File: config.mk
export PLATFORM = ihp-sg13g2
export DESIGN_NAME = tdm_demux_1_n
export DESIGN_NICKNAME = d
export VERILOG_FILES = /design/src/rtl/tdm_demux_1_n.sv
export SDC_FILE = /design/constraint.sdc
export NUM_CORES = 1
export LEC_CHECK = 0
export ABC_AREA = 1
export BUFFER_PORTS_ARGS = -buffer_cell sg13g2_buf_4
export CORE_AREA = 18 18 116 119
export DETAILED_ROUTE_END_ITERATION = 16
export DIE_AREA = 0 0 134 137
export SYNTH_ARGS = -nofsm -noshare
export SYNTH_HDL_FRONTEND = slang
export SYNTH_SLANG_ARGS = --single-unit
File: constraint.sdc
create_clock -name clk -period 0.9 [get_ports clk]
set_input_delay 0.045 -clock clk [delete_from_list [all_inputs] [get_ports clk]]
set_output_delay 0.045 -clock clk [all_outputs]
set_load 0.1 [all_outputs]
File: src/rtl/tdm_demux_1_n.sv
// TDM receive demultiplexer: steers slot words of one serial lane into per-channel registers.
// Optional frame counter output enabled by defining TDM_DEMUX_FRAME_CNT_EN.
module tdm_demux_1_n #(
   parameter int N_CH = 4,
   parameter int W    = 8,
   localparam int CW  = $clog2(N_CH)
) (
   input  logic              clk,
   input  logic              rst,
   input  logic [W-1:0]      din,
   input  logic              din_valid,
   input  logic              frame_sync,
   output logic [N_CH*W-1:0] ch_data,
   output logic [N_CH-1:0]   ch_valid,
   output logic              frame_done,
   output logic              sync_err,
`ifdef TDM_DEMUX_FRAME_CNT_EN
   output logic [15:0]       frame_cnt,
`endif
   output logic [CW-1:0]     slot
);

   typedef enum logic {
      HUNT,
      LOCK
   } state_t;

   localparam logic [CW-1:0] LAST = CW'(N_CH - 1);

   state_t        state;
   logic          take;
   logic          resync;
   logic [CW-1:0] tgt;
   logic [CW-1:0] nxt;

   // A sync word always lands in slot 0; otherwise the flywheel position is used.
   always_comb begin
      take   = 1'b0;
      resync = 1'b0;
      tgt    = slot;
      nxt    = slot;
      if (din_valid) begin
         take   = frame_sync || (state == LOCK);
         resync = frame_sync && (state == LOCK) && (slot != '0);
         tgt    = frame_sync ? '0 : slot;
         nxt    = (tgt == LAST) ? '0 : tgt + 1'b1;
      end
   end

   always_ff @(posedge clk) begin
      if (rst) begin
         state      <= HUNT;
         ch_data    <= '0;
         ch_valid   <= '0;
         frame_done <= 1'b0;
         sync_err   <= 1'b0;
         slot       <= '0;
      end else begin
         ch_valid   <= '0;
         frame_done <= 1'b0;
         sync_err   <= 1'b0;
         if (take) begin
            state                      <= LOCK;
            ch_data[int'(tgt)*W +: W]  <= din;
            ch_valid[tgt]              <= 1'b1;
            frame_done                 <= (tgt == LAST);
            sync_err                   <= resync;
            slot                       <= nxt;
         end
      end
   end

`ifdef TDM_DEMUX_FRAME_CNT_EN
   always_ff @(posedge clk) begin
      if (rst) begin
         frame_cnt <= '0;
      end else if (take && resync) begin
         frame_cnt <= '0;
      end else if (take && (tgt == LAST)) begin
         frame_cnt <= frame_cnt + 16'd1;
      end
   end
`endif

endmodule

## Word-level counts from Yosys, hierarchy flattened

Cells that the tools add are included.

| cells by class | value |
|---|---|
| bitwise gates (word level) | 2 |
| add/subtract/negate cells | 2 |
| muxes and demuxes | 7 |
| reductions and logical operators | 8 |
| eq/ne operators | 2 |
| $lt $le $gt $ge | 2 |
| shift operators | 2 |

Operator list:

| cell | count |
|---|---|
| $neg A5 Y33 | 1 |
| $shift A8 B33 Y32 const A | 1 |
| $shiftx A8 B33 Y32 | 1 |
| $bwmux W32 | 1 |
| $mux W2 | 3 |
| $eq A2 B2 Y1 const B | 2 |
| $logic_and A1 B1 Y1 | 3 |
| $lt A2 B3 Y1 const B | 1 |
| $reduce_or A3 Y1 | 1 |
| $add A2 B1 Y2 const B | 1 |
| $demux W1 S2 | 1 |
| $ge A2 B1 Y1 const B | 1 |
| $mux W1 | 2 |
| $not A1 Y1 | 2 |
| $reduce_and A2 Y1 | 1 |
| $reduce_bool A2 Y1 | 1 |
| $reduce_or A2 Y1 | 1 |
| $logic_or A1 B1 Y1 | 1 |

| word-level totals | value |
|---|---|
| input bits | 12 |
| output and inout bits | 40 |
| bits in registers | 41 |

## Logic depth before layout (Yosys ltp)

Gate-level depths: netlist of run 1.

| logic depth | value |
|---|---|
| depth after elaboration | 6 |
| depth in mapped cells | 6 |
| mapped depth without buffers | 6 |

## Worst setup path after synthesis of run 1

OpenSTA, ideal clock, no wires.

| timing path | value |
|---|---|
| path kind | reg-to-reg |
| start | register slot[0] |
| end | register ch_data[10] |
| arrival | 1.092 ns |
| clock period less this slack | 1.212 ns |
| setup slack | -0.312 ns |
| cell stages (with the launch flop) | 7 |
| data required time | 0.781 ns |
| buffers on the path | 1 |
| library setup time | 0.119 ns |
| cell sequence | dfrbpq_1 -> inv_1 -> nor2_2 -> and2_1 -> buf_8 -> nor2_2 -> nor2_2 |

| between the ends | value |
|---|---|
| word-level cells in the longest chain between the ends | 5 |
| elaborated cells between the ends (all ways) | 6 |
| those cells by class | 1 x add/sub; 2 x shift; 3 x mux |

Ends and longest elaborated chain:

| what | RTL line | RTL |
|---|---|---|
| start: declaration | 20 | `output logic [CW-1:0] slot` |
| start signal: assignment | 68 | `slot <= nxt;` |
| $mux W2 | 45 | `tgt = frame_sync ? '0 : slot;` |
| $mux W2 (*) | 42 | `if (din_valid) begin` |
| $neg A5 Y33 (*) | 64 | `ch_data[int'(tgt)*W +: W] <= din;` |
| $shiftx A8 B33 Y32 or $shift A8 B33 Y32 (tied branches) | 64 |  |
| $bwmux W32 (*) | 64 |  |
| end signal: indexed assignment | 64 |  |
| end: declaration | 13 | `output logic [N_CH*W-1:0] ch_data,` |

Mark *: on every way between the ends. The rest lies on a longest branch, timed or not.
A chain may end at the register's enable or synchronous reset.

==> impl_results.md, run 1 <==
- Drt pass-1 iters: 4
- WL per Instance: 20.3 µm
- Setup crit end kind: flop
- Reg2reg setup slack: 60 ps
- Outcome: completed
- Most common cell in the synthesized netlist: dfrbpq_1
- DIE HEIGHT: 137 µm
- Filler Cells Inserted: 568
- Switch share: 19.2%
- Initial antenna violation count: 0
- Clock Sink Count: 40
- Ports: 52
- Vias in the first global route: 1660
- Area of the multi-input gates: 0.00136 mm²
- Max-slew violation count: 0
- Final WL: 6.93 mm
- Max_slew headroom: 93.6%
- Fin crit share: 96.4%
- Clock insertion delay at the later pin of the skew report: 230 ps
- Worst hold path type: in2reg
- Total congestion overflow: 0
- Die ar.: 0.0184 mm²
- Core area: 0.00958 mm²
- Ratio of cells with drive above 1 in the final layout: 34.2%
- Pins over their fanout limit: 0
- Synthesized flop and latch total: 40
- Tmin final: 868 ps
- Main synth FF type: dfrbpq_1
- RSZ-0062 raised after global routing: true
- Max frequency: 1150 MHz
- N_diodes: 0
- Largest net degree at the start of global routing: 9
- Total global-route track usage: 5.39%
- Post-synthesis cell area: 0.00352 mm²
- Most frequent cells after synthesis: dfrbpq_1, nand2_1, nand3_1, nor2_2, nor2_1
- Clk slew on worst S/H paths: 40 ps
- Worst EP arrival: 980 ps
- Via count: 1637
- Post-Syn Instances: 217
- Net load switching power: 0.000730 W
- GPL Wtd Cong: 0.483
- Logic gate share of total power: 12.2%
- Max FO, Critical Path: 6
- Worst-Margin Slew: 160 ps
- Starting density of the core: 36.7%
- Clock tree buffer depth: 2
- Register area share after synthesis: 55.7%
- Reg power frac: 65.3%
- Worst VDD drop: 0.00691 V
- DR iter-0 viols: 98
- Setup ws final: 32.5 ps
- Hpwl dp: 5.35 mm
- Site row count: 26
- DRC errors left: 0
- WS Path Type: in2reg
- Distinct cells, synth: 18
- CTS tree: built
- Worst EP required: 1020 ps
- Final hold slack: 43.6 ps
- Area grow syn2layout: 41.3%
- Count of final hold-check violations: 0
- # Taps: 0
- Leakage power: 316 nW
- Max Cap Viol: 0
- Post-synth top area share: 55.7%
- Area contributors post-synth: dfrbpq_1, nor2_2, nand3_1
- Port Buf Inserts: 51
- Final setup fails: 0
- Final Core Density: 51.9%
- Synth area leader: dfrbpq_1
- First-pass GRT wire length: 10.6 mm
- Root Driver: buf_4
- Int Pwr: 0.00306 W
- Power Dens Cells: 763 mW/mm²
- TritonCTS Buffers: 9
- Clk_skew: 4.88 ps
- Pre-CTS setup slack: 11.3 ps
- Yosys warnings: 1
- H-tree depth: 3
- Routed vias/inst: 4.79
- FF+latch area: 0.00197 mm²
- CP Launch Type: input port
- Clock network fraction of total power: 22.5%
- Avg Cell Area, Syn: 16.2 µm²
- Die W: 134 µm
- Post-DRT Antenna Nets: 0
- Layout Nets: 350
power by group through the flow:
stage	Clock (W)	Sequential, W	Combinational, W
final	0.000854	0.00248	0.000463
after global routing	0.000956	0.00248	0.000496
after CTS	0.000886	0.00248	0.000451
after detailed placement	0	0.00251	0.000443
after global placement	0	0.00251	0.000441
after floorplan	0	0.00265	0.000155
state kept, by name, summed over array words and instances, names as in the netlist:
name      count
state         1
slot          2
ch_data      32
sync_err      1
ch_valid      4
logic make-up (layout without fill, tap and decap cells):
family | after synthesis | after routing | share of synthesized area [%]
AND/OR/NAND/NOR | 148 | 148 | 36.8
flip-flops | 40 | 40 | 55.7
buffers and inverters | 23 | 109 | 5.93
AO/OA/AOI/OAI | 5 | 5 | 1.29
other | 1 | 40 | 0.206
repair_timing:
| item | CTS | global route |
|---|---|---|
| gates resized for setup | 0 | 8 |
| endpoints found under the setup margin | 0 | 31 |
| hold buffers | 2 | 0 |
| setup buffers | 0 | 7 |
| hold endpoints to repair | 4 | 0 |
placed cells by master, fill, tap and decap left out, drive strengths merged:
master        n
buf          93
nand3        33
and2          5
dlygate4sd3   2
a21oi         3
nor2         52
nand2        40
nor3          2
dfrbpq       40
nand2b        8
inv          14
nor2b         8
tiehi        40
o21ai         2
layer usage:
layer   track usage [%]  routed length, µm  vias up
Metal5                0                 12        -
Metal4                0                146        3
Metal3             8.09               2920       29
Metal2             14.1               3840      686
Metal1                -                  -      919
critical path: stages:
cell and delay, ps:
dlygate4sd3_1 370, buf_4 90, inv_1 100, buf_1 130, buf_2 120, nand2_1 70
nor2_2 60
per-stage QoR:
stage                     instances  total power [W]  setup TNS, ps  instance area [µm²]
after floorplan                 256          0.00281          -1270                 3820
after global placement          318          0.00295              0                 4700
after detailed placement        318          0.00295              0                 4700
after CTS                       335          0.00381              0                 4900
after global routing            342          0.00393          -24.4                 4970
final                           342          0.00379              0                 4970
cell type report:
type,instances,area share (%)
Multi-Input combinational cell,153,27.3
Tie cell,40,5.84
Timing Repair Buffer,80,22.2
Sequential cell,40,39.5
Clock buffer,15,3.50
Inverter,14,1.61
worst paths after layout:
path,start,end,depth (start not counted)
hold reg to reg,ch_data[12]$_SDFFE_PP0P_,ch_data[12]$_SDFFE_PP0P_,2
setup / recovery,rst,ch_data[14]$_SDFFE_PP0P_,7
hold / removal,din_valid,state$_SDFFE_PP0P_,3
setup reg to reg,state$_SDFFE_PP0P_,ch_data[15]$_SDFFE_PP0P_,7
No activity file was read; power rests on OpenSTA's default activity.
==> run 2, diff against run 1 <==
- BUFFER_PORTS_ARGS: -buffer_cell sg13g2_buf_4 -> -buffer_cell sg13g2_buf_2
==> impl_results.md, run 2 (same netlist as run 1, synthesis figures left out) <==
- Outcome: completed
- Site row count: 26
- Worst EP arrival: 990 ps
- GRT Max-Usage Layer: Metal2
- Pins over their fanout limit: 0
- Total power: 0.00378 W
- Drt pass-1 iters: 4
- Max frequency: 1160 MHz
- Total congestion overflow: 0
- Area grow syn2layout: 33.3%
- Ports: 52
- Clock insertion delay at the later pin of the skew report: 230 ps
- Worst hold path type: in2reg
- Grt Metal3 use: 8.81%
- Via count: 1622
- Root Driver: buf_4
- Max FO, Critical Path: 8
- Worst-Margin Slew: 224 ps
- Grt Metal2 use: 13.7%
- Layout Nets: 350
- Clk slew on worst S/H paths: 50 ps
- CTS tree: built
- Commonest non-fill, non-tap cell in the layout: buf_2
- Clk_skew: 4.30 ps
- Clock Sink Count: 40
- First-pass GRT wire length: 10.8 mm
- Metal4 Use GR: 0%
- Fin area: 0.00469 mm²
- Setup crit end kind: flop
- Power Dens Cells: 806 mW/mm²
- Post-DRT Antenna Nets: 0
- Max reg flops: 32
- DRC errors left: 0
- Max Cap Viol: 0
- # Taps: 0
- Largest Register: ch_data
- Biggest regs: ch_data: 32 flops, ch_valid: 4 flops, slot: 2 flops
- Initial antenna violation count: 0
- N_diodes: 0
- Die ar.: 0.0184 mm²
- Fin crit share: 95.6%
- Core area: 0.00958 mm²
- TritonCTS Buffers: 9
- Pre-CTS setup slack: -15.2 ps
- Count of final hold-check violations: 0
- Final setup fails: 0
- Commonest non-fill, non-tap cells in the layout: buf_2, tiehi, dfrbpq_1
- WL per Instance: 20.8 µm
- Tmin final: 860 ps
- Max-slew violation count: 0
- Ratio of cells with drive above 1 in the final layout: 35.4%
- Clock tree buffer depth: 2
- Max_slew headroom: 91.1%
- WS Path Type: reg2reg
- Die W: 134 µm
- Worst EP required: 1030 ps
- Placed cell area: 0.00435 mm²
- DIE HEIGHT: 137 µm
- Hpwl dp: 5.36 mm
- Worst VDD drop: 0.00798 V
- DR iter-0 viols: 115
- Routed vias/inst: 4.74
- Port Buf Inserts: 51
- Vias in the first global route: 1696
- CP Launch Type: flop
- RSZ-0062 raised after global routing: true
- Setup ws final: 39.8 ps
- Filler Cells Inserted: 604
- Leakage power: 323 nW
- Starting density of the core: 36.7%
- GPL Wtd Cong: 0.483
- Total global-route track usage: 5.50%
- Largest net degree at the start of global routing: 9
- H-tree depth: 3
- Final WL: 7.10 mm
run 2: changes by cell type in the layout (fill, tap and decap cells not counted), sizes merged:
cell         change
buf              +1
dlygate4sd3      -1
run 2: through the flow:
step / setup TNS (ps) / std cells / hold WS, ps / utilization [%]
6_report: 0 / 342 / 29.4 / 49.0
4_1_cts: 0 / 336 / 17.5 / 47.7
3_5_place_dp: -22.8 / 318 / 198 / 45.5
5_1_grt: -54.1 / 342 / 15.2 / 49.0
3_3_place_gp: 0 / 318 / 198 / 45.5
2_1_floorplan: -1270 / 256 / 97.7 / -
run 2: final cells by class:
class | instances | area, µm² | share of cell area (%)
Tie cell | 40 | 290 | 6.19
Clock buffer | 15 | 174 | 3.72
Multi-Input combinational cell | 153 | 1370 | 29.2
Timing Repair Buffer | 80 | 807 | 17.2
Inverter | 14 | 81.6 | 1.74
Sequential cell | 40 | 1970 | 41.9
run 2: metal layers:
metal,part of all wire [%],wire (µm)
Metal3,43,3080
Metal2,55,3910
Metal4,1.6,117
Metal5,0,0
run 2: final timing paths:
kind / startpoint / slack [ps] / cells after the start / to
setup / recovery: state$_SDFFE_PP0P_ / 40 / 7 / ch_data[15]$_SDFFE_PP0P_
hold reg to reg: ch_data[17]$_SDFFE_PP0P_ / 310 / 2 / ch_data[17]$_SDFFE_PP0P_
hold / removal: frame_sync / 30 / 3 / sync_err$_SDFF_PP0_
setup reg to reg: state$_SDFFE_PP0P_ / 40 / 7 / ch_data[15]$_SDFFE_PP0P_
run 2: worst max-delay path, cell delays in order (launching register included):
cell and delay, ps:
dfrbpq_2 200, nand2_2 60, nor2_2 130, buf_8 120
buf_16 70, nand3_1 70, nand2_1 60, nor2_2 40
run 2: report_power, final:
part / internal, W / switching [W] / total (W)
clock network: 0.000441 / 0.000435 / 0.000877
registers: 0.00246 / 0.0000150 / 0.00247
logic: 0.000130 / 0.000300 / 0.000430
run 2: repair_timing:
action | 4_1_cts | 5_1_grt
setup buffers | 2 | 6
endpoints found under the setup margin | 14 | 35
resized for setup | 3 | 16
hold buffers | 1 | 0
hold endpoints to repair | 4 | 0
pin swaps | 1 | 6
==> run 3, diff against run 2 <==
- clock period: 0.9 -> 0.8 ns (I/O delays scaled with it)
==> impl_results.md, run 3 (same netlist as run 1, synthesis figures left out) <==
- Core area: 0.00958 mm²
- Max Cap Viol: 0
- Hold_sp: frame_sync
- Clock Sink Count: 40
- Worst EP arrival: 940 ps
- Pins over their fanout limit: 0
- Layout Nets: 352
- First-pass GRT wire length: 10.8 mm
- TritonCTS Buffers: 9
- CP Launch Type: flop
- Metal4 wire length: 144 µm
- Total global-route track usage: 5.56%
- Biggest regs: ch_data: 32 flops, ch_valid: 4 flops, slot: 2 flops
- CP cell instances: nand2_2 > nor2_2 > buf_2 > buf_8 > nand3_1 > nand2_1 > nor2_1
- CTS tree: built
- Ratio of cells with drive above 1 in the final layout: 38.1%
- Die ar.: 0.0184 mm²
- Initial antenna violation count: 0
- Power Dens Cells: 894 mW/mm²
- WS Path Type: reg2reg
- Clock insertion delay at the later pin of the skew report: 230 ps
- Max FO, Critical Path: 8
- Area of the multi-input gates: 0.00139 mm²
- Reg2reg setup slack: -20 ps
- Commonest non-fill, non-tap cell in the layout: buf_2
- Largest net degree at the start of global routing: 9
- Count of final hold-check violations: 0
- Pre-CTS setup slack: -51.0 ps
- Starting density of the core: 36.7%
- Final WL: 6.94 mm
- Hold depth: 3
- Leakage power: 320 nW
- Metal3 Wirelength: 3.01 mm
- Hpwl dp: 5.45 mm
- WL per Instance: 20.2 µm
- Tmin final: 815 ps
- Ports: 52
- DR iter-0 viols: 87
- Crit path largest cell delay: 200 ps
- Worst VDD drop: 0.0129 V
- RSZ-0062 raised after global routing: true
- N_diodes: 0
- Area grow syn2layout: 35.2%
- Final setup fails: 9
- Drt pass-1 iters: 4
- Setup crit end kind: flop
- Max reg flops: 32
- Max-slew violation count: 0
- Via count: 1626
- DIE HEIGHT: 137 µm
- Worst EP required: 920 ps
- Port Buf Inserts: 51
- Vias in the first global route: 1664
- Fin crit share: 102%
- Site row count: 26
- Max frequency: 1230 MHz
- Post-DRT Antenna Nets: 0
- Setup ws final: -15.3 ps
- GPL Wtd Cong: 0.483
- Total congestion overflow: 0
- DRT Metal2 WL: 3.79 mm
- Filler Cells Inserted: 603
- Outcome: complete, but fails checks
- Worst hold path type: in2reg
- Max_slew headroom: 91.1%
- Reg2reg end: ch_data[27]$_SDFFE_PP0P_
- Worst-Margin Slew: 222 ps
- Largest Register: ch_data
- Die W: 134 µm
- Routed vias/inst: 4.73
- R2r startpoint: state$_SDFFE_PP0P_
- Post-route insts no fill: 344
- R2r worst-path depth: 7
- DRC errors left: 0
- Violated checks: negative setup slack
- Clk slew on worst S/H paths: 50 ps
- # Taps: 0
- Slowest stage cell, crit path: dfrbpq_2
- Root Driver: buf_4
- Hold Path End: sync_err$_SDFF_PP0_
- FF+latch area: 0.00197 mm²
- Clk_skew: 5.00 ps
- H-tree depth: 3
- Commonest non-fill, non-tap cells in the layout: buf_2, tiehi, nor2_2
- Post-placement cell count: 324
- Clock tree buffer depth: 2
run 3: cell count changes in the layout (fill, tap and decap cells not counted):
cell and delta:
buf_2 +1, nor2b_2 -1, inv_2 -1, inv_1 +1
buf_8 +3, buf_1 -4, nor2b_1 +1, buf_16 -1
nor2_1 -6, buf_4 +3, nor2_2 +6
run 3: final cells by class:
class,count,area share (%)
multi-input cells,153,29.2
inverters,14,1.68
flip-flops and latches,40,41.3
tie cells,40,6.11
clock buffers,15,3.66
repair buffers,82,18.0
run 3: worst max path at each step:
stage | from | end | cells after the start
floorplan | slot[1]$_SDFFE_PP0P_ | ch_data[20]$_SDFFE_PP0P_ | 6
global placement | state$_SDFFE_PP0P_ | ch_data[20]$_SDFFE_PP0P_ | 6
detailed placement | state$_SDFFE_PP0P_ | ch_data[17]$_SDFFE_PP0P_ | 6
CTS | state$_SDFFE_PP0P_ | ch_data[27]$_SDFFE_PP0P_ | 7
global route | state$_SDFFE_PP0P_ | ch_data[26]$_SDFFE_PP0P_ | 6
finish | state$_SDFFE_PP0P_ | ch_data[27]$_SDFFE_PP0P_ | 7
run 3: timing repair:
item / in CTS / in global routing
endpoints found under the setup margin: 34 / 39
gates resized for setup: 5 / 17
setup buffers: 4 / 0
hold buffers: 1 / 0
hold endpoints to repair: 4 / 0
pin swaps: 3 / 5
run 3: per-layer routing:
metal   global-route usage [%]  share of wire (%)  up-vias
Metal3                    8.75                 43       15
Metal2                    13.9                 55      689
Metal4                  0.0748                2.1        0
Metal1                       -                  -      922
Metal5                       0                  0        -
run 3: per-stage QoR:
stage          instance area, µm²  total power [W]  hold WS, ps  TNS (ps)  utilization [%]
3_5_place_dp                 4450          0.00330          199      -574             46.5
5_1_grt                      4750          0.00443         9.50     -1760             49.6
3_3_place_gp                 4450          0.00330          195     -50.7             46.5
2_1_floorplan                3820          0.00316         92.7     -4780                -
4_1_cts                      4690          0.00429         11.3      -283             49.0
6_report                     4750          0.00425         25.8     -87.7             49.6
run 3: where the power goes:
part	total (W)	internal (W)	switching, W
Combinational	0.000502	0.000163	0.000339
Clock	0.000965	0.000496	0.000468
Sequential	0.00278	0.00277	0.0000164
Total	0.00425	0.00343	0.000824
run 3: worst max-delay path: cells and delay by family, from the launching register on:
family,cells,cell delay [ps]
buf+inv,2,190
simple gates,5,320
flops,1,200
